Note: the PDK is modified. The flow below ran on IHP SG13G2 with a modified .lib file, in which the cells' delays, pin capacitances and power were randomly rescaled. The results are therefore not those of the original IHP SG13G2. The other PDK files (.lef, .gds, wire RC) are unchanged.

==> src/rtl/regsel_sequencer_pkg.sv <==
// Shared command codes, source-select codes, FSM states and control word for
// the regSel register-transfer sequencer.
package regsel_sequencer_pkg;

   localparam int unsigned CMD_W    = 3;
   localparam int unsigned REG_W    = 3;
   localparam int unsigned OE_SRC_W = 2;

   localparam logic [CMD_W-1:0] CMD_MOV   = 3'd0;
   localparam logic [CMD_W-1:0] CMD_ALU   = 3'd1;
   localparam logic [CMD_W-1:0] CMD_SWAP  = 3'd2;
   localparam logic [CMD_W-1:0] CMD_INCPC = 3'd3;

   localparam logic [REG_W-1:0] PC_REG_DEF = 3'd7;

   localparam logic [OE_SRC_W-1:0] OE_SRC_USEQ = 2'b00;
   localparam logic [OE_SRC_W-1:0] OE_SRC_OP0  = 2'b01;
   localparam logic [OE_SRC_W-1:0] OE_SRC_OP1  = 2'b10;
   localparam logic [OE_SRC_W-1:0] OE_SRC_OP2  = 2'b11;

   localparam logic LD_SRC_USEQ = 1'b0;
   localparam logic LD_SRC_OP0  = 1'b1;

   typedef enum logic [3:0] {
      ST_IDLE,
      ST_MOV1,
      ST_ALU1,
      ST_ALU2,
      ST_ALU3,
      ST_SWP1,
      ST_SWP2,
      ST_SWP3,
      ST_INC1,
      ST_INC2,
      ST_ERR
   } state_e;

   typedef struct packed {
      logic                oe;
      logic                load;
      logic [OE_SRC_W-1:0] oe_src;
      logic                load_src;
      logic [REG_W-1:0]    useq_oe;
      logic [REG_W-1:0]    useq_load;
      logic                alu_load_a;
      logic                alu_load_b;
      logic                alu_oe;
      logic                alu_inc;
      logic                tmp_load;
      logic                tmp_oe;
      logic                busy;
      logic                done;
      logic                illegal;
   } ctrl_t;

   // First step entered when a command is accepted; unsupported codes go to ERR.
   function automatic state_e first_step(input logic [CMD_W-1:0] cmd);
      state_e st;
      case (cmd)
         CMD_MOV:   st = ST_MOV1;
         CMD_ALU:   st = ST_ALU1;
         CMD_SWAP:  st = ST_SWP1;
         CMD_INCPC: st = ST_INC1;
         default:   st = ST_ERR;
      endcase
      return st;
   endfunction

endpackage

==> src/rtl/regsel_sequencer_decode.sv <==
// Combinational state -> control-word table for the regSel sequencer.
// Selects stay 0 whenever their enable is low.
module regsel_sequencer_decode
   import regsel_sequencer_pkg::*;
#(
   parameter logic [REG_W-1:0] PC_REG = PC_REG_DEF
) (
   input  state_e           state,
   input  logic [REG_W-1:0] swap_dst,
   output ctrl_t            ctrl_c
);

   always_comb begin
      ctrl_c      = '0;
      ctrl_c.busy = (state != ST_IDLE);
      case (state)
         ST_MOV1: begin
            ctrl_c.oe       = 1'b1;
            ctrl_c.oe_src   = OE_SRC_OP1;
            ctrl_c.load     = 1'b1;
            ctrl_c.load_src = LD_SRC_OP0;
            ctrl_c.done     = 1'b1;
         end
         ST_ALU1: begin
            ctrl_c.oe         = 1'b1;
            ctrl_c.oe_src     = OE_SRC_OP1;
            ctrl_c.alu_load_a = 1'b1;
         end
         ST_ALU2: begin
            ctrl_c.oe         = 1'b1;
            ctrl_c.oe_src     = OE_SRC_OP2;
            ctrl_c.alu_load_b = 1'b1;
         end
         ST_ALU3: begin
            ctrl_c.alu_oe   = 1'b1;
            ctrl_c.load     = 1'b1;
            ctrl_c.load_src = LD_SRC_OP0;
            ctrl_c.done     = 1'b1;
         end
         ST_SWP1: begin
            ctrl_c.oe       = 1'b1;
            ctrl_c.oe_src   = OE_SRC_OP0;
            ctrl_c.tmp_load = 1'b1;
         end
         ST_SWP2: begin
            ctrl_c.oe       = 1'b1;
            ctrl_c.oe_src   = OE_SRC_OP1;
            ctrl_c.load     = 1'b1;
            ctrl_c.load_src = LD_SRC_OP0;
         end
         // op1 may have moved on since accept, so the latched copy addresses the load
         ST_SWP3: begin
            ctrl_c.tmp_oe    = 1'b1;
            ctrl_c.load      = 1'b1;
            ctrl_c.load_src  = LD_SRC_USEQ;
            ctrl_c.useq_load = swap_dst;
            ctrl_c.done      = 1'b1;
         end
         ST_INC1: begin
            ctrl_c.oe         = 1'b1;
            ctrl_c.oe_src     = OE_SRC_USEQ;
            ctrl_c.useq_oe    = PC_REG;
            ctrl_c.alu_load_a = 1'b1;
         end
         ST_INC2: begin
            ctrl_c.alu_oe    = 1'b1;
            ctrl_c.alu_inc   = 1'b1;
            ctrl_c.load      = 1'b1;
            ctrl_c.load_src  = LD_SRC_USEQ;
            ctrl_c.useq_load = PC_REG;
            ctrl_c.done      = 1'b1;
         end
         ST_ERR: begin
            ctrl_c.illegal = 1'b1;
         end
         default: ;
      endcase
   end

endmodule

==> src/rtl/regsel_sequencer.sv <==
// Multi-cycle register-transfer sequencer for regSel: accepts a command on
// start in IDLE and steps the data bus one transfer per cycle.
module regsel_sequencer
   import regsel_sequencer_pkg::*;
#(
   parameter logic [REG_W-1:0] PC_REG = PC_REG_DEF
) (
   input  logic                clock,
   input  logic                reset,
   input  logic                start,
   input  logic [CMD_W-1:0]    cmd,
   input  logic [REG_W-1:0]    op1,
   output logic                oe,
   output logic                load,
   output logic [OE_SRC_W-1:0] oeSourceSel,
   output logic                loadSourceSel,
   output logic [REG_W-1:0]    useqRegSelOe,
   output logic [REG_W-1:0]    useqRegSelLoad,
   output logic                aluLoadA,
   output logic                aluLoadB,
   output logic                aluOe,
   output logic                aluInc,
   output logic                tmpLoad,
   output logic                tmpOe,
   output logic                busy,
   output logic                done,
   output logic                illegal
);

   state_e           state_q, state_d;
   logic [REG_W-1:0] swap_dst_q, swap_dst_d;
   ctrl_t            ctrl_q, ctrl_d;

   // Next-state: each step lasts one cycle; cmd and op1 only sampled on accept.
   always_comb begin
      state_d    = state_q;
      swap_dst_d = swap_dst_q;
      case (state_q)
         ST_IDLE: begin
            if (start) begin
               state_d    = first_step(cmd);
               swap_dst_d = op1;
            end
         end
         ST_ALU1: state_d = ST_ALU2;
         ST_ALU2: state_d = ST_ALU3;
         ST_SWP1: state_d = ST_SWP2;
         ST_SWP2: state_d = ST_SWP3;
         ST_INC1: state_d = ST_INC2;
         default: state_d = ST_IDLE;
      endcase
   end

   // Control word is decoded from the next state and registered alongside it.
   regsel_sequencer_decode #(
      .PC_REG (PC_REG)
   ) u_decode (
      .state    (state_d),
      .swap_dst (swap_dst_d),
      .ctrl_c   (ctrl_d)
   );

   always_ff @(posedge clock) begin
      if (reset) begin
         state_q    <= ST_IDLE;
         swap_dst_q <= '0;
         ctrl_q     <= '0;
      end else begin
         state_q    <= state_d;
         swap_dst_q <= swap_dst_d;
         ctrl_q     <= ctrl_d;
      end
   end

   assign oe             = ctrl_q.oe;
   assign load           = ctrl_q.load;
   assign oeSourceSel    = ctrl_q.oe_src;
   assign loadSourceSel  = ctrl_q.load_src;
   assign useqRegSelOe   = ctrl_q.useq_oe;
   assign useqRegSelLoad = ctrl_q.useq_load;
   assign aluLoadA       = ctrl_q.alu_load_a;
   assign aluLoadB       = ctrl_q.alu_load_b;
   assign aluOe          = ctrl_q.alu_oe;
   assign aluInc         = ctrl_q.alu_inc;
   assign tmpLoad        = ctrl_q.tmp_load;
   assign tmpOe          = ctrl_q.tmp_oe;
   assign busy           = ctrl_q.busy;
   assign done           = ctrl_q.done;
   assign illegal        = ctrl_q.illegal;

endmodule
==> config.mk <==
export PLATFORM = ihp-sg13g2
export DESIGN_NAME = regsel_sequencer
export DESIGN_NICKNAME = d
export VERILOG_FILES = /design/src/rtl/regsel_sequencer_pkg.sv /design/src/rtl/regsel_sequencer_decode.sv /design/src/rtl/regsel_sequencer.sv
export SDC_FILE = /design/constraint.sdc
export NUM_CORES = 1
export LEC_CHECK = 0
export ABC_AREA = 1
export BUFFER_PORTS_ARGS = -buffer_cell sg13g2_buf_4
export CAP_MARGIN = 5
export CORE_MARGIN = 30
export CORE_UTILIZATION = 35
export CTS_BUF_LIST = sg13g2_buf_8 sg13g2_buf_16
export CTS_CLUSTER_SIZE = 4
export DETAILED_ROUTE_END_ITERATION = 10
export LIB_FILES = /design/modified/sg13g2_stdcell_typ_1p20V_25C.lib
export PLACE_DENSITY_LB_ADDON = 0.2
export SYNTH_ARGS = -nofsm -noshare
export SYNTH_HDL_FRONTEND = slang
export SYNTH_SLANG_ARGS = --single-unit
==> constraint.sdc <==
create_clock -name clock -period 1.75 [get_ports clock]
set_clock_uncertainty 0.15 [all_clocks]
set_input_delay 0.2625 -clock clock [delete_from_list [all_inputs] [get_ports clock]]
set_output_delay 0.2625 -clock clock [all_outputs]
set_load 0.005 [all_outputs]
==> ihp-sg13g2_excerpts/config.mk <==
# From ihp-sg13g2/config.mk (excerpt)
# The design's config.mk overrides what is set with ?=.
export DONT_USE_CELLS += \
sg13g2_lgcp_1 \
sg13g2_sighold \
sg13g2_slgcp_1 \
sg13g2_dfrbp_2
export CORE_MARGIN ?= 17.5
export PLACE_DENSITY ?= 0.65
export MIN_ROUTING_LAYER    ?= Metal2
export MAX_ROUTING_LAYER    ?= Metal5
==> ihp-sg13g2_excerpts/tech.lef <==
# From ihp-sg13g2/lef/sg13g2_tech.lef (excerpt)
LAYER Metal2
  TYPE ROUTING ;
  DIRECTION VERTICAL ;
  PITCH 0.48 ;
  WIDTH 0.20 ;
END Metal2
LAYER Metal3
  TYPE ROUTING ;
  DIRECTION HORIZONTAL ;
  PITCH 0.42 ;
  WIDTH 0.20 ;
END Metal3
LAYER Metal4
  TYPE ROUTING ;
  DIRECTION VERTICAL ;
  PITCH 0.48 ;
  WIDTH 0.20 ;
END Metal4
LAYER Metal5
  TYPE ROUTING ;
  DIRECTION HORIZONTAL ;
  PITCH 0.42 ;
  WIDTH 0.20 ;
END Metal5
# From ihp-sg13g2/lef/sg13g2_stdcell.lef (excerpt)
SITE CoreSite
  CLASS CORE ;
  SIZE 0.48 BY 3.78 ;
END CoreSite
==> ihp-sg13g2_excerpts/setRC.tcl <==
# From ihp-sg13g2/setRC.tcl (excerpt)
# kohm/um and pF/um, for estimates until the routed wires are extracted.
set_layer_rc -layer Metal2 -resistance 2.53519E-03 -capacitance 1.69121E-04
set_layer_rc -layer Metal3 -resistance 1.54329E-03 -capacitance 1.82832E-04
set_layer_rc -layer Metal4 -resistance 6.31424E-04 -capacitance 1.66454E-04
set_layer_rc -layer Metal5 -resistance 6.84051E-04 -capacitance 8.57431E-05
set_wire_rc -signal -resistance 2.07259E-03 -capacitance 1.73072E-04
set_wire_rc -clock -resistance 2.48603E-03 -capacitance 1.44812E-04
==> ihp-sg13g2_excerpts/modified/cells.lib <==
/* modified .lib (not the original values) */
/* Excerpt of the modified library that the flow read. It holds, for a selection of cell families,
   the type with the most instances after synthesis (run 1). It also covers part of the worst setup
   path after synthesis (run 1). Some of that path's arcs have their delay table, with only the
   index points near the path's slews and loads. The other tables are samples, cut to their first
   index points. Other cells, attributes and tables are omitted. */
/* /design/modified/sg13g2_stdcell_typ_1p20V_25C.lib (modified) */
library (sg13g2_stdcell_typ_1p20V_25C) {
  delay_model : table_lookup;
  capacitive_load_unit (1,pf);
  leakage_power_unit : "1pW";
  time_unit : "1ns";
  voltage_unit : "1V";
  nom_voltage : 1.2;
  power_lut_template (POWER_7x7ds1) {
    variable_1 : input_transition_time;
    variable_2 : total_output_net_capacitance;
  }
  lu_table_template (TIMING_DELAY_7x7ds1) {
    variable_1 : input_net_transition;
    variable_2 : total_output_net_capacitance;
  }
  power_lut_template (passive_POWER_7x1ds1) {
    variable_1 : input_transition_time;
  }
  cell (sg13g2_a21oi_1) {
    area : 9.072;
    cell_leakage_power : 60.6728;
    pin (Y) {
      direction : "output";
      function : "!((A1*A2)+B1)";
      max_capacitance : 0.3;
      timing () {
        related_pin : "A1";
        timing_sense : negative_unate;
        timing_type : combinational;
        cell_rise (TIMING_DELAY_7x7ds1) {
          index_1 ("0.0966, 0.174");
          index_2 ("0.001, 0.0234, 0.039");
          values ( \
            "0.12786, 0.371645, 0.530849", \
            "0.152656, 0.419676, 0.580906" \
          );
        }
      }
    }
    pin (A1) {
      direction : "input";
      capacitance : 0.00286322;
    }
    pin (A2) {
      direction : "input";
      capacitance : 0.00289702;
    }
    pin (B1) {
      direction : "input";
      capacitance : 0.00273438;
    }
  }
  cell (sg13g2_and2_1) {
    area : 9.072;
    cell_leakage_power : 89.4465;
    pin (X) {
      direction : "output";
      function : "(A*B)";
      max_capacitance : 0.3;
      timing () {
        related_pin : "A";
        timing_sense : positive_unate;
        timing_type : combinational;
        cell_rise (TIMING_DELAY_7x7ds1) {
          index_1 ("0.0186, 0.0966");
          index_2 ("0.001, 0.0234");
          values ( \
            "0.0808829, 0.1648", \
            "0.120154, 0.205259" \
          );
        }
      }
    }
    pin (A) {
      direction : "input";
      capacitance : 0.0019832;
    }
    pin (B) {
      direction : "input";
      capacitance : 0.00197817;
    }
  }
  cell (sg13g2_buf_1) {
    area : 7.2576;
    cell_leakage_power : 40.8173;
    pin (X) {
      direction : "output";
      function : "A";
      max_capacitance : 0.3;
    }
    pin (A) {
      direction : "input";
      capacitance : 0.00185598;
    }
  }
  cell (sg13g2_buf_4) {
    area : 14.5152;
    pin (X) {
      direction : "output";
      function : "A";
      max_capacitance : 1.2;
      timing () {
        related_pin : "A";
        timing_sense : positive_unate;
        timing_type : combinational;
        cell_rise (TIMING_DELAY_7x7ds1) {
          index_1 ("0.0186, 0.0966, 0.174");
          index_2 ("0.001, 0.0936");
          values ( \
            "0.0857439, 0.177231", \
            "0.1362, 0.229118", \
            "0.171903, 0.267814" \
          );
        }
      }
    }
    pin (A) {
      direction : "input";
      capacitance : 0.00303576;
    }
  }
  cell (sg13g2_dfrbpq_1) {
    area : 48.9888;
    cell_leakage_power : 265.468;
    pin (Q) {
      direction : "output";
      function : "IQ";
      max_capacitance : 0.3;
      timing () {
        related_pin : "CLK";
        timing_sense : non_unate;
        timing_type : rising_edge;
        cell_rise (TIMING_DELAY_7x7ds1) {
          index_1 ("0.0186, 0.0966");
          index_2 ("0.001, 0.0234");
          values ( \
            "0.234468, 0.332334", \
            "0.290824, 0.389553" \
          );
        }
      }
    }
    pin (CLK) {
      direction : "input";
      capacitance : 0.00304665;
      internal_power () {
        rise_power (passive_POWER_7x1ds1) {
          index_1 ("0.0186, 0.0966, 0.174");
          values ( \
            "0.0160179, 0.0154577, 0.015496" \
          );
        }
      }
    }
    pin (D) {
      direction : "input";
      capacitance : 0.00156158;
    }
    pin (RESET_B) {
      direction : "input";
      capacitance : 0.00559533;
    }
    ff (IQ,IQN) {
      clear : "RESET_B'";
      clocked_on : "CLK";
      next_state : "D";
    }
  }
  cell (sg13g2_inv_1) {
    area : 5.4432;
    cell_leakage_power : 25.2013;
    pin (Y) {
      direction : "output";
      function : "!(A)";
      max_capacitance : 0.3;
      timing () {
        related_pin : "A";
        timing_sense : negative_unate;
        timing_type : combinational;
        cell_rise (TIMING_DELAY_7x7ds1) {
          index_1 ("0.0186, 0.0966");
          index_2 ("0.001, 0.0234");
          values ( \
            "0.0374278, 0.154512", \
            "0.0724968, 0.23183" \
          );
        }
      }
    }
    pin (A) {
      direction : "input";
      capacitance : 0.00301082;
    }
  }
  cell (sg13g2_nand2_1) {
    area : 7.2576;
    cell_leakage_power : 54.4346;
    pin (Y) {
      direction : "output";
      function : "!(A*B)";
      max_capacitance : 0.3;
      internal_power () {
        related_pin : "B";
        rise_power (POWER_7x7ds1) {
          index_1 ("0.0186, 0.0966, 0.174");
          index_2 ("0.001, 0.0234, 0.039");
          values ( \
            "0.00203324, 0.00218702, 0.0021613", \
            "0.00187423, 0.00204513, 0.00205055", \
            "0.00199549, 0.00198085, 0.00201953" \
          );
        }
      }
    }
    pin (A) {
      direction : "input";
      capacitance : 0.00230874;
    }
    pin (B) {
      direction : "input";
      capacitance : 0.0023825;
    }
  }
  cell (sg13g2_nand3_1) {
    area : 9.072;
    pin (Y) {
      direction : "output";
      function : "!(A*B*C)";
      max_capacitance : 0.3;
      timing () {
        related_pin : "A";
        timing_sense : negative_unate;
        timing_type : combinational;
        cell_fall (TIMING_DELAY_7x7ds1) {
          index_1 ("0.0186, 0.0966");
          index_2 ("0.001, 0.0234");
          values ( \
            "0.0483226, 0.198267", \
            "0.0763627, 0.238789" \
          );
        }
      }
      timing () {
        related_pin : "B";
        timing_sense : negative_unate;
        timing_type : combinational;
        cell_rise (TIMING_DELAY_7x7ds1) {
          index_1 ("0.0186, 0.0966, 0.174");
          index_2 ("0.001, 0.0234");
          values ( \
            "0.0324909, 0.102405", \
            "0.0627517, 0.150065", \
            "0.0793433, 0.188546" \
          );
        }
      }
    }
    pin (A) {
      direction : "input";
      capacitance : 0.00230382;
    }
    pin (B) {
      direction : "input";
      capacitance : 0.00240759;
    }
    pin (C) {
      direction : "input";
      capacitance : 0.00238334;
    }
  }
  cell (sg13g2_nor2_1) {
    area : 7.2576;
    cell_leakage_power : 50.5833;
    pin (Y) {
      direction : "output";
      function : "!(A+B)";
      max_capacitance : 0.3;
      internal_power () {
        related_pin : "B";
        rise_power (POWER_7x7ds1) {
          index_1 ("0.0186, 0.0966");
          index_2 ("0.001, 0.0234, 0.039");
          values ( \
            "0.00259791, 0.00308382, 0.00308673", \
            "0.00250089, 0.00278923, 0.00283054" \
          );
        }
      }
    }
    pin (A) {
      direction : "input";
      capacitance : 0.00310149;
    }
    pin (B) {
      direction : "input";
      capacitance : 0.00297744;
    }
  }
  cell (sg13g2_nor2_2) {
    area : 10.8864;
    pin (Y) {
      direction : "output";
      function : "!(A+B)";
      max_capacitance : 0.3;
      timing () {
        related_pin : "B";
        timing_sense : negative_unate;
        timing_type : combinational;
        cell_fall (TIMING_DELAY_7x7ds1) {
          index_1 ("0.0186, 0.0966, 0.174");
          index_2 ("0.001, 0.0234");
          values ( \
            "0.0227207, 0.054752", \
            "0.0444283, 0.100107", \
            "0.0558691, 0.129794" \
          );
        }
      }
    }
    pin (A) {
      direction : "input";
      capacitance : 0.00591939;
    }
    pin (B) {
      direction : "input";
      capacitance : 0.00571641;
    }
  }
  cell (sg13g2_o21ai_1) {
    area : 9.072;
    cell_leakage_power : 64.5864;
    pin (Y) {
      direction : "output";
      function : "!((A1+A2)*B1)";
      max_capacitance : 0.3;
      timing () {
        related_pin : "A1";
        timing_sense : negative_unate;
        timing_type : combinational;
        cell_rise (TIMING_DELAY_7x7ds1) {
          index_1 ("0.0186, 0.0966, 0.174");
          index_2 ("0.001, 0.0234, 0.039");
          values ( \
            "0.134351, 0.44949, 0.665278", \
            "0.19165, 0.514624, 0.730981", \
            "0.228907, 0.570368, 0.787516" \
          );
        }
      }
    }
    pin (A1) {
      direction : "input";
      capacitance : 0.00377614;
    }
    pin (A2) {
      direction : "input";
      capacitance : 0.00374147;
    }
    pin (B1) {
      direction : "input";
      capacitance : 0.00359479;
    }
  }
  cell (sg13g2_tiehi) {
    area : 7.2576;
    cell_leakage_power : 27.2911;
    pin (L_HI) {
      direction : "output";
      function : "1";
    }
  }
}
(results with the modified .lib)
After elaboration in Yosys (flattened, before gate mapping)
Index checks and enable logic that the tools add are counted.

Reductions and logical operators: 10. Multiplexer cells: 19. Equality and inequality tests: 18.

Operator list (number): $eq A4 B3 Y1 const B (6); $pmux W4 S6 (1); $eq A4 B2 Y1 const B (4); $eq A4 B4 Y1 const B (4); $pmux W4 S4 (1); $mux W1 (11); $mux W3 (3); $eq A3 B2 Y1 const B (2); $pmux W2 S3 (1); $pmux W3 S2 (1); $reduce_or A3 Y1 (2); $reduce_or A6 Y1 (1); $reduce_or A5 Y1 (1); $eq A4 B1 Y1 const B (1); $logic_not A4 Y1 (1); $mux W4 (1); $reduce_bool A4 Y1 (1); $reduce_or A2 Y1 (2); $reduce_or A4 Y1 (1); $eq A3 B1 Y1 const B (1); $logic_not A3 Y1 (1).

Bits of input ports: 9. Register bits: 27. Output and inout port bits: 20.

Logic depth before layout (Yosys ltp)
Gate-level depths: netlist (run 1).

Depth in word-level cells: 7. Gate-level depth with buffers: 11.

By module
From an unflattened synthesis (run 1), not the netlist that was laid out.

Cell total of the unflattened synthesis: 163. Area total of the unflattened synthesis: 2487.5 um^2.

Modules (own cells, without submodules): regsel_sequencer (area an instance 2063.0 um^2, sequential area each 1322.7 um^2, times used 1, cells each 113); regsel_sequencer_decode (area an instance 424.6 um^2, sequential area each 0.0 um^2, times used 1, cells each 50).

Worst setup path before layout (run 1)
Ideal clock, no wire load.

Kind: register -> register. From: register state_q[0]. To: register ctrl_q, in the netlist done. Cell stages (with the launch flop): 9. Clock period less this slack: 1.384 ns. Required time: 1.389 ns. Slack: 0.366 ns. Buffers on the path: 1. Library setup time: 0.211 ns. Data arrival time: 1.023 ns. Cell sequence: dfrbpq_1 -> nor2_2 -> nand3_1 -> buf_4 -> nor2_2 -> nor2_2 -> nor2b_2 -> nand3_1 -> a21oi_1.

Word-level cells in the longest chain between the ends: 5. Elaborated cells between the ends (all ways): 14. Those cells by class: eq/ne (9); mux (3); reduce/logical (2).

RTL lines: start: declaration (RTL line regsel_sequencer.sv:30) `state_e state_q, state_d;`; start signal: assignment (RTL line regsel_sequencer.sv:69) `state_q <= state_d;`; $eq A4 B4 Y1, or another cell as far along (RTL line regsel_sequencer.sv:38) `case (state_q)`; $pmux W4 S6 (*) (RTL line regsel_sequencer.sv:38); $eq A4 B1 Y1, or another cell as far along (RTL line regsel_sequencer_decode.sv:16) `case (state)`; $reduce_or A4 Y1 (no line) (*); $mux W1 (*) (RTL line regsel_sequencer_decode.sv:16); end signal: assignment (RTL line regsel_sequencer.sv:71) `ctrl_q <= ctrl_d;`; end: declaration (RTL line regsel_sequencer.sv:32) `ctrl_t ctrl_q, ctrl_d;`.

Mark *: on every way between the ends. The rest lies on a longest branch, timed or not. A chain may end at the register's enable or synchronous reset.

Worst setup path in the final report (run 1)
From: register state_q[1]. To: register ctrl_q, in the netlist done.

The elaborated chain is that of the path after synthesis.

The excerpt's cells in the synthesized netlist (run 1)
Instances and area: dfrbpq_1 (number 25, total area 1224.7 um^2); nand2_1 (number 21, total area 152.4 um^2); nor2_1 (number 17, total area 123.4 um^2); inv_1 (number 12, total area 65.3 um^2); nor2_2 (number 8, total area 87.1 um^2); a21oi_1 (number 6, total area 54.4 um^2); nand3_1 (number 6, total area 54.4 um^2); buf_1 (number 4, total area 29.0 um^2); and2_1 (number 3, total area 27.2 um^2); o21ai_1 (number 3, total area 27.2 um^2); buf_4 (number 1, total area 14.5 um^2); tiehi (number 1, total area 7.3 um^2); other types (7) (number 24, total area 243.1 um^2); all cells (number 131, total area 2110.1 um^2).

Cell delays on the worst setup path before layout (run 1)
Ideal clock, no wire load.

Kind: register -> register. Launch clock arrival: 0.0000 ns.

Arcs: dfrbpq_1 (arc CLK -> Q, edge in and out rise -> rise, input transition 0.0000 ns, load capacitance 0.0170 pF, cell delay 0.2906 ns, output arrival 0.2906 ns); nor2_2 (arc B -> Y, edge in and out rise -> fall, input transition 0.1175 ns, load capacitance 0.0069 pF, cell delay 0.0634 ns, output arrival 0.3540 ns); nand3_1 (arc B -> Y, edge in and out fall -> rise, input transition 0.0430 ns, load capacitance 0.0032 pF, cell delay 0.0492 ns, output arrival 0.4032 ns); buf_4 (arc A -> X, edge in and out rise -> rise, input transition 0.0379 ns, load capacitance 0.0239 pF, cell delay 0.1209 ns, output arrival 0.5241 ns); nor2_2 (arc B -> Y, edge in and out rise -> fall, input transition 0.0502 ns, load capacitance 0.0078 pF, cell delay 0.0443 ns, output arrival 0.5684 ns); nor2_2 (arc B -> Y, edge in and out fall -> rise, input transition 0.0405 ns, load capacitance 0.0058 pF, cell delay 0.0602 ns, output arrival 0.6286 ns); nor2b_2 (arc B_N -> Y, edge in and out rise -> rise, input transition 0.0528 ns, load capacitance 0.0071 pF, cell delay 0.1304 ns, output arrival 0.7590 ns); nand3_1 (arc A -> Y, edge in and out rise -> fall, input transition 0.0604 ns, load capacitance 0.0096 pF, cell delay 0.1232 ns, output arrival 0.8822 ns); a21oi_1 (arc A1 -> Y, edge in and out fall -> rise, input transition 0.1176 ns, load capacitance 0.0016 pF, cell delay 0.1407 ns, output arrival 1.0229 ns).

Data arrival time: 1.0229 ns. Required time: 1.3889 ns. Slack: 0.3660 ns.

(results with the modified .lib)
==> results.md, run 1 <==
- For this run, the register share of the synthesized area comes to between 50% and 60%.
- The number of global-route vias before repair is a little over 900.
- Counting cells, the worst reg-to-reg path comes to 8.
- The iteration-0 DRC count of the detailed router is 26.
- The core footprint is about 0.0058 mm2.
- The routing layer with the top usage in global route is Metal2.
- The final standard cell area without fillers is between 0.002 and 0.003 mm2.
- After detailed routing, the average wire length per cell comes to approximately 19 um.
- Relative to the synthesized area, the layout overhead comes to 33.0%.
- Of all nets on the critical path, the largest fanout is 7.
- A synthesized cell averages 16.1 um2.
- The number of standard cells in the final layout excluding fillers is between 150 and 200.
- The end of the worst register-to-register path is done$_SDFF_PP0_.
- The initial antenna violation count is 0.
- In the routed design, unresolved DRC markers number 0.
- The chip height is about 140 um.
- The number of inserted filler cells in the final layout is around 370.
- IR analysis of the VDD net gives a maximum drop of 6.05 mV.
- The synthesized netlist contains 19 unique library cells.
- By startpoint and endpoint, the worst setup path is classified as reg -> reg.
- In the global route stage, Metal3 resource usage came out at around 4.7%.
- The sum of overflow across all layers after global routing is 0.
- Timing would allow up to 627 MHz.
- The fraction of Metal2 tracks used by global routing is under 10%.
- The static leakage power is approximately 96 nW.
- At the later pin of the worst-skew pair, clock insertion delay measures around 170 ps.
- Setup repair after global routing left no endpoint under its margin.
- The vias after detailed routing is ~850.
- The worst-path cell with the longest stage delay is dfrbpq_1.
- The post-synthesis register bit count is 25.
- The final hold violation count came to 0.
- The congestion estimate from routability-driven global placement came to 0.500.
- The library cell used most frequently in the layout, excluding fill and tap cells, is buf_4.
- The number of nets still failing antenna checks after routing is 0.
- The H-tree generated during clock tree synthesis spans 2 levels.
- The critical path ends at done$_SDFF_PP0_.
- The end-of-flow core utilization is between 40% and 50%.
- The I/O pin count is 29.
- In this run the cell area of the synthesized design comes to around 0.0021 mm2.
- The first global-routing pass estimated ~5.7 mm of wire.
- Detailed placement ended at an HPWL of ~3.1 mm.
- The Metal3 layer wire length in the routed design is about 1.7 mm.
- The total negative setup slack is 0 ps.
- Among cell families on the critical path, the largest total delay comes from simple AND/OR/NAND/NOR gates.
- For this run, the slowest stage of the critical path takes between 300 and 400 ps.
- The share of post-route cells with drive strength above 1 is between 30% and 40%.
- The total number of cells along the worst setup path is 8.
- The number of tap cells added at floorplan is 0.
- The transition time at the pin with the least slew margin is 204 ps.
- The via count normalized by instance count is between 4 and 5.
- The run finished with clean final reports.
- The number of antenna diodes in the final layout is 0.
- The initial core utilization is a little over a third.
- The number of clock sinks is 25.
- For this run, the number of Yosys warnings is 1.
- The die covers ~0.019 mm2.
- The cell that appears most often on the critical path is nor2_2.
- In the final layout, the multi-input gates occupy ~740 um2.
- The post-route minimum period is around 1600 ps.
- For the worst setup path, the data required time is 1540 ps.
- The total power divided by cell area is just under 800 mW/mm2.
- The TritonCTS clock tree is built.
- The largest net degree at the start of global routing is 9.
- The number of maximum-capacitance constraint violations is 0.
- The Metal4 layer usage reported by global route is 0%.
- The setup check on the worst reg-to-reg path leaves a slack of approximately 160 ps.
- The cell count after synthesis came out at ~130.
- The post-detailed-placement cell area is ~0.0027 mm2.
- The buffer and inverter count on the worst path is 1.
- The number of placement rows is 20.
- The signal on the critical path passes through nor2_2, nand3_1, buf_2, nor2_2, nor2_2, nor2b_2, nand3_1, a21oi_1.
- The buffer type at the clock tree root is buf_8.
- The worst setup slack after layout is around 160 ps.
- Setup violations remaining at the end of the flow were counted as 0.
- The number of max-fanout violations in the final report was 0.
- The die is 138 um wide.
- The total wire length is 3.65 mm.
- The first detailed-routing pass ran for 3 iterations.
- The startpoint of the worst-slack reg-to-reg timing path is state_q[1]$_SDFF_PP0_.
- The setup slack at placement is 117 ps.
- The cell total after placement is 180.
- The worst setup path is launched from a flop.
- Tracing the worst setup path back leads to its startpoint at state_q[1]$_SDFF_PP0_.
- The buffer depth of the longest clock path is 2.
- The register area is 0.00123 mm2.
- The count of pins over their slew limit was 0.
- The worst hold-check path type is in -> reg.
- The net total in the final layout is a little under 200.
- The count of buffers added on input and output ports is 28.
- The total of hold buffers inserted after clock tree synthesis is 0.
- The library cells used most frequently in the layout, excluding fill and tap cells, are 28 x buf_4, 25 x tiehi, 24 x dfrbpq_1.
- The number of clock buffers added by TritonCTS is 5.
- The routed length on Metal4 is 11 um.
- The relative slew slack is 91.9%.
- Clock-pin slew was measured on the worst setup and hold paths at 40 ps.
- The share of the cycle needed by the critical path after routing is between 90% and 100%.
- The nature of the critical path endpoint is a flop.
- The signal arrival time at the worst endpoint is about 1400 ps.
- The combined global-route utilization of all metal layers is about 2.7%.
- The total routed wire length on the Metal2 layer is approximately 2 mm.
==> sequential cells by signal, summed over array words and instances (netlist names) <==
register / count
state_q: 4
swap_dst_q: 3
useqRegSelLoad: 3
oeSourceSel: 2
aluInc: 1
aluLoadA: 1
aluLoadB: 1
aluOe: 1
busy: 1
done: 1
illegal: 1
load: 1
loadSourceSel: 1
oe: 1
tmpLoad: 1
tmpOe: 1
useqRegSelOe: 1
==> kinds of logic after synthesis <==
family / after synthesis / share of synthesized area [%]
buffers and inverters: 20 / 6.36
and+or+nand+nor: 76 / 31.4
AOI/OAI and AO/OA: 9 / 3.87
other: 1 / 0.344
DFF: 25 / 58.0
==> per-layer routing <==
metal	part of all wire, %	vias up
Metal1	-	505
Metal2	54	342
Metal3	46	2
Metal4	0.30	0
Metal5	0	-
==> worst min-delay path by stage <==
| stage | depth (start not counted) | start | to | slack, ps |
|---|---|---|---|---|
| after detailed placement | 2 | reset | swap_dst_q[1]$_SDFF_PP0_ | 340 |
| after global placement | 2 | reset | swap_dst_q[1]$_SDFF_PP0_ | 330 |
| final | 2 | reset | swap_dst_q[1]$_SDFF_PP0_ | 150 |
| after global routing | 2 | reset | swap_dst_q[1]$_SDFF_PP0_ | 160 |
| after floorplan | 4 | cmd[1] | tmpLoad$_SDFF_PP0_ | 340 |
| after CTS | 2 | reset | swap_dst_q[1]$_SDFF_PP0_ | 150 |
==> report_power, final <==
group | switching (W) | internal, W
Sequential | 0.0000288 | 0.00134
Clock | 0.000135 | 0.000267
Combinational | 0.000180 | 0.000216
==> through the flow <==
stage | hold slack, ps | total power, W
after floorplan | 339 | 0.00160
after global placement | 329 | 0.00177
after detailed placement | 336 | 0.00178
after CTS | 150 | 0.00218
after global routing | 162 | 0.00225
final | 151 | 0.00217
==> final cells by class <==
type / count / area share, %
Sequential cell: 25 / 43.7
Clock inverter: 3 / 0.582
Timing Repair Buffer: 31 / 15.3
Tie cell: 25 / 6.46
Multi-Input combinational cell: 85 / 26.5
Clock buffer: 5 / 4.20
Inverter: 15 / 3.23
==> synthesized netlist by cell type, drive strengths merged <==
cell    instances  area, um2
a21oi           6       54.4
nor2           25        210
nor2b           9       92.5
inv            15       90.7
nand2          29        240
nand2b          3       27.2
nand4           1       10.9
nand3           6       54.4
and2            3       27.2
o21ai           3       27.2
buf             5       43.5
tiehi           1       7.26
dfrbpq         25       1220
==> what timing repair did <==
action	4_1_cts	5_1_grt
resized for setup	0	1
setup endpoints to repair	0	3
setup buffers	0	1
(Power assumes the default switching activity.)
==> run 2, diff against run 1 <==
==> constraint.sdc (replaced) <==
create_clock -name clock -period 1.75 [get_ports clock]
set_clock_uncertainty 0.15 [all_clocks]
set_input_delay 0.35 -clock clock [delete_from_list [all_inputs] [get_ports clock]]
set_output_delay 0.35 -clock clock [all_outputs]
set_load 0.005 [all_outputs]
(results with the modified .lib)
==> results.md, run 2 (synthesized netlist as in run 1, its figures left out) <==
- In the final layout, the multi-input gates occupy 744 um2.
- The via count normalized by instance count is between 4 and 5.
- Port buffering added 28 buffers.
- The signal arrival time at the worst endpoint is approximately 1400 ps.
- Summed over all failing endpoints, the final setup total negative slack is 0 ps.
- The switching power total is 0.000347 W.
- The finished cells cover between 0.002 and 0.003 mm2.
- The number of tap cells added at floorplan is 0.
- The analysis attributes to cell leakage a power of roughly 98 nW.
- Traced cell by cell, the critical path runs through nor2_2, nand3_1, buf_2, nor2b_1, a21oi_1, o21ai_1.
- The share of the cycle needed by the critical path after routing is 91.9%.
- The number of maximum-capacitance constraint violations is 0.
- The routed length per instance is slightly below 20 um.
- The end-of-flow core utilization is between 40 and 50%.
- Of the total power, registers draw 63.3%.
- The share of power burned in the clock network is 18.6%.
- After detailed routing, the number of remaining DRC violations is 0.
- The H-tree was split into 2 levels.
- In the global route stage, overall resource usage came out at 2.75%.
- The register with the most flip-flops in the layout has 4 of them.
- The area added between synthesis and finish is 33.0%.
- 0 antenna diodes ended up in the layout.
- The number of nets still failing antenna checks after routing is 0.
- In this run the worst path has a maximum fanout of 6.
- The number of buffers and inverters on the critical path is 1.
- The achievable frequency is around 620 MHz.
- The startpoint class of the critical path is a flop.
- The sum of overflow across all layers after global routing is 0.
- The share of post-route cells with drive strength above 1 is 30.2%.
- The number of global-route vias before repair is 897.
- After clock tree synthesis, the flow added hold-fix buffers numbering 0.
- The first-pass GRT wire length is roughly 5.6 mm.
- The net total in the final layout is ~200.
- The relative slew slack is just over 90%.
- In this design, the stage delay of the slowest critical-path cell is 320 ps.
- The combinational share of power is 18.1%.
- The worst setup path is captured at a flop.
- The chip height is between 100 and 150 um.
- Leaving out fill and tap cells, the most frequent cells in the layout are 28 x buf_4, 25 x tiehi, 24 x dfrbpq_1.
- The flow ran to the end, and the final reports show no timing, DRC or antenna violations.
- Routability-driven placement finished with a final weighted congestion of roughly 0.50.
- The vias after detailed routing is 882.
- The number of standard cells in the final layout excluding fillers is about 190.
- The total wire length is around 3.7 mm.
- The floorplan step defined a core boundary enclosing 0.00584 mm2.
- Registers take between 0.001 and 0.0015 mm2.
- The iteration-0 DRC count of the detailed router is 31.
- For the worst setup path, the data required time is ~1500 ps.
- The worst setup path category is reg -> reg.
- The later pin in the worst-skew pair is clocked with a latency of around 170 ps.
- For this design the ratio of total power to cell area is 774 mW/mm2.
- The initial antenna violation count is 0.
- For the pin with the worst max-slew slack, the measured transition is 184 ps.
- The slowest stage of the critical path is the dfrbpq_1 cell.
- The buffer depth of the longest clock path is 2.
- The family with the most delay on the worst path is simple AND/OR/NAND/NOR gates.
- The number of inserted filler cells in the final layout is 346.
- The most common cell after layout, fill and taps aside is buf_4.
- The clock drives 25 sinks.
- Setup repair after global routing could not meet its margin everywhere.
- The internal power of the cells totals between 0.0015 and 0.002 W.
- The final hold violation count was 0.
- The switching share of power is around 16%.
- The chip width is approximately 140 um.
- The count of pins over their slew limit came to 0.
- The die covers 0.0189 mm2.
- The number of placement rows is 20.
- The first-pass detailed-route iteration total is 4.
- For this configuration, the core starts out at a cell density of around 36%.
- Clock tree synthesis selected as its root buffer the cell buf_8.
- Entering global routing, the biggest net connects 9 pins.
- The TritonCTS clock tree is built.
- The worst-case IR drop observed on VDD is between 10 and 15 mV.
- The post-detailed-placement cell area is 0.00267 mm2.
- The final HPWL from detailed placement is approximately 3.2 mm.
- Clock-pin slew was measured on the worst setup and hold paths at 40 ps.
- The total clock buffers created by CTS is 5.
- For this design the top-level I/O count stands at 29.
- Counting I/O delays and the setup requirement, the final critical path takes 1610 ps.
- The number of max-fanout violations in the final report is 0.
- The register bank with the most flops is state_q.
- Once placement completed, the tool counted placed cells totaling roughly 180.
- The tightest min-delay check is of the in -> reg type.
- Setup violations remaining at the end of the flow were counted as 0.
run 2: cell counts in the layout (fill, tap and decap cells not counted):
Identical to the previous run, type by type.
run 2: layout make-up:
class | instances | area share (%)
clock inverter | 3 | 0.582
sequential | 25 | 43.7
inverter | 15 | 3.23
clock buffer | 5 | 4.20
timing repair buffer | 31 | 15.3
multi-input combinational | 85 | 26.5
tie | 25 | 6.46
run 2: worst register-to-register path, stage delays in order, from the launching register on:
cell and delay [ps]:
dfrbpq_1 320, nor2_2 130, nand3_1 170, buf_2 180, nor2b_1 90, a21oi_1 110, o21ai_1 240
run 2: repair_timing:
item | 4_1_cts | 5_1_grt
gates resized for setup | 0 | 2
endpoints found under the setup margin | 0 | 2
setup buffers | 0 | 0
run 2: final timing paths:
| path | start | end | slack [ps] | cells after the start |
|---|---|---|---|---|
| hold / removal | reset | swap_dst_q[0]$_SDFF_PP0_ | 230 | 2 |
| hold reg to reg | swap_dst_q[0]$_SDFF_PP0_ | swap_dst_q[0]$_SDFF_PP0_ | 410 | 2 |
| setup / recovery | state_q[2]$_SDFF_PP0_ | useqRegSelLoad[2]$_SDFF_PP0_ | 140 | 6 |
| setup reg to reg | state_q[2]$_SDFF_PP0_ | useqRegSelLoad[2]$_SDFF_PP0_ | 140 | 6 |
run 2: through the flow:
step | power [W] | worst slack (ps) | hold slack, ps
after detailed placement | 0.00178 | 129 | 393
after CTS | 0.00219 | 125 | 232
after floorplan | 0.00160 | 366 | 344
after global placement | 0.00178 | 159 | 378
final | 0.00217 | 142 | 234
after global routing | 0.00225 | -2.86 | 238
run 2: power groups by stage:
stage / combinational [W] / sequential, W / clock (W)
finish: 0.000394 / 0.00137 / 0.000404
global route: 0.000439 / 0.00138 / 0.000433
CTS: 0.000399 / 0.00137 / 0.000414
detailed placement: 0.000398 / 0.00139 / 0
global placement: 0.000395 / 0.00138 / 0
floorplan: 0.000221 / 0.00138 / 0
run 2: layer usage:
metal	wire length [um]	part of all wire, %	global-route usage, %	up-vias
Metal4	52	1.4	0	0
Metal1	-	-	-	507
Metal3	1630	44	4.58	14
Metal5	0	0	0	-
Metal2	2040	55	6.66	361
==> run 3, diff against run 2 <==
- CTS_BUF_LIST: sg13g2_buf_8 sg13g2_buf_16 -> unset
(results with the modified .lib)
==> results.md, run 3 (synthesized netlist as in run 1, its figures left out) <==
- Once the floorplan was initialized, standard cells occupied between 30% and 40% of the core.
- The area added between synthesis and finish is 32.5%.
- The count of pins over their slew limit is 0.
- Per report_power, the combinational group accounts for about a fifth of the total.
- The core footprint is between 0.005 and 0.006 mm2.
- The finished layout holds 190 standard cells, fillers aside.
- In this run the horizontal extent of the chip is roughly 140 um.
- The worst-skew pair later-pin latency is around 240 ps.
- In the global route stage, overall resource usage came out at under 10%.
- The design draws ~0.0021 W.
- The transition time at the pin with the least slew margin is 182 ps.
- The routed length per instance is a little under 20 um.
- Walking the worst path, the cells encountered are inv_2, nor2_2, nand2_2, nand2_2, nand2b_1, nor2b_1, nand2_1, a21oi_1.
- The detailed router finished its first iteration with 25 violations.
- The internal power is between 0.0015 and 0.002 W.
- The total of hold buffers inserted after clock tree synthesis is 0.
- No sink is reached through more buffers than the 2 on the longest clock path.
- The die covers 0.0189 mm2.
- The TritonCTS clock tree is built.
- The register with the most flip-flops in the layout has 4 of them.
- The most common cell after layout, fill and taps aside is buf_4.
- The largest single stage delay on the critical path is between 300 and 400 ps.
- The static leakage power is 98.3 nW.
- The vias after detailed routing is ~900.
- The first detailed-routing pass ran for 4 iterations.
- The number of clock sinks is 25.
- The sum of overflow across all layers after global routing is 0.
- The largest net degree at the start of global routing is 9.
- In the layout the commonest cells are 36 x buf_4, 25 x tiehi, 24 x dfrbpq_1.
- 29 I/O pins were placed.
- The final HPWL from detailed placement is around 3.2 mm.
- The initial antenna violation count is 0.
- Across the run, the number of max-cap violations was 0.
- For the final routed database, the setup TNS stands at 0 ps.
- The number of global-route vias before repair came to between 900 and 1,000.
- The repair_antennas step left the layout with diodes totalling 0.
- The number of remaining DRC errors is 0.
- The register bank with the most flops is state_q.
- The switching share of power is between 10% and 20%.
- Broken down by cell family, the worst path's largest delay share belongs to simple AND/OR/NAND/NOR gates.
- The last weighted congestion value of the routability-driven placer is around 0.50.
- The worst hold-check path type is in -> reg.
- The level count of the clock H-tree is 2.
- The worst setup path category is reg -> reg.
- In this run, CTS created clock tree buffers numbering 5.
- The chip height is approximately 140 um.
- The total wire length is 3.70 mm.
- The startpoint class of the critical path is a flop.
- For this design the total switching power over the nets is roughly 0.00033 W.
- CTS placed an instance of buf_4 at the clock tree root.
- Setup violations remaining at the end of the flow were counted as 0.
- The net total in the final layout is 198.
- Setup repair after global routing left no endpoint under its margin.
- Together, buffers and inverters on the worst path number 1.
- The worst path uses between 80 and 90% of the clock period.
- The worst-path cell with the longest stage delay is dfrbpq_1.
- Power spread over the standard cell area amounts to about 750 mW/mm2.
- The critical path's most frequent cell is nand2_2.
- The run finished with clean final reports.
- The number of max-fanout violations in the final report is 0.
- The detail route stage leaves a number of antenna-violating nets equal to 0.
- After clock tree synthesis, the clock-pin slew on the worst setup and hold paths is 60 ps.
- After layout, the worst setup slack is between 150 and 200 ps.
- The relative slew slack is about 93%.
- The post-route minimum period is between 1500 and 2000 ps.
- Across all register-to-register paths, the minimum setup slack is about 180 ps.
- The number of tap cells added at floorplan is 0.
- The number of placement rows is 20.
- The setup slack at placement is 129 ps.
- The signal arrival time at the worst endpoint is 1430 ps.
- After detailed routing, the number of vias per cell comes to about 4.6.
- The maximum fanout along the worst path is 3.
- The share of post-route cells with drive strength above 1 is roughly a third.
- The first global-routing pass estimated 5.59 mm of wire.
- At the end of the flow the core is filled with cells to 47.9%.
- The cell total after placement is approximately 180.
- The largest voltage drop on the vdd net is roughly 10 mV.
- The required time of the worst setup path is 1610 ps.
- The share of power burned in the clock network is roughly 16%.
- During placement, the flow inserted port buffers numbering 28.
- The final hold violation count was 0.
- The power share of the sequential group is around two thirds.
- The achievable frequency is around 640 MHz.
- The worst setup path is captured at a flop.
## run 3: cell types whose count changed in the layout (fill, tap and decap cells not counted), sizes merged
cell,before,now
buf,36,40
inv,18,15
## run 3: cell type report
| class | count | area (um2) |
|---|---|---|
| fill | 348 | 3050 |
| timing repair buffer | 32 | 437 |
| multi-input combinational | 85 | 744 |
| sequential | 25 | 1230 |
| tie | 25 | 181 |
| inverter | 15 | 90.7 |
| clock buffer | 8 | 116 |
## run 3: what timing repair did
action	4_1_cts	5_1_grt
endpoints found under the setup margin	0	5
gates resized for setup	0	2
setup buffers	0	1
## run 3: power groups by stage
stage	sequential (W)	clock, W	combinational, W
after floorplan	0.00138	0	0.000221
after global placement	0.00138	0	0.000395
after detailed placement	0.00139	0	0.000398
after CTS	0.00137	0.000341	0.000399
after global routing	0.00137	0.000359	0.000442
final	0.00137	0.000329	0.000396
## run 3: per-stage QoR
step / hold WS [ps] / instance area, um2
floorplan: 344 / 2280
global placement: 378 / 2670
detailed placement: 393 / 2670
CTS: 157 / 2790
global route: 155 / 2800
finish: 165 / 2800
## run 3: path summary, 6_finish.rpt
kind | end | start | depth (start not counted)
max | aluLoadA$_SDFF_PP0_ | state_q[2]$_SDFF_PP0_ | 8
max reg2reg | aluLoadA$_SDFF_PP0_ | state_q[2]$_SDFF_PP0_ | 8
min | swap_dst_q[0]$_SDFF_PP0_ | reset | 2
min reg2reg | swap_dst_q[0]$_SDFF_PP0_ | swap_dst_q[0]$_SDFF_PP0_ | 2
## run 3: metal layers
| layer | track usage (%) | vias up | wire length (um) |
|---|---|---|---|
| Metal5 | 0 | - | 0 |
| Metal2 | 6.59 | 357 | 2000 |
| Metal3 | 4.58 | 16 | 1630 |
| Metal1 | - | 506 | - |
| Metal4 | 0 | 0 | 66 |
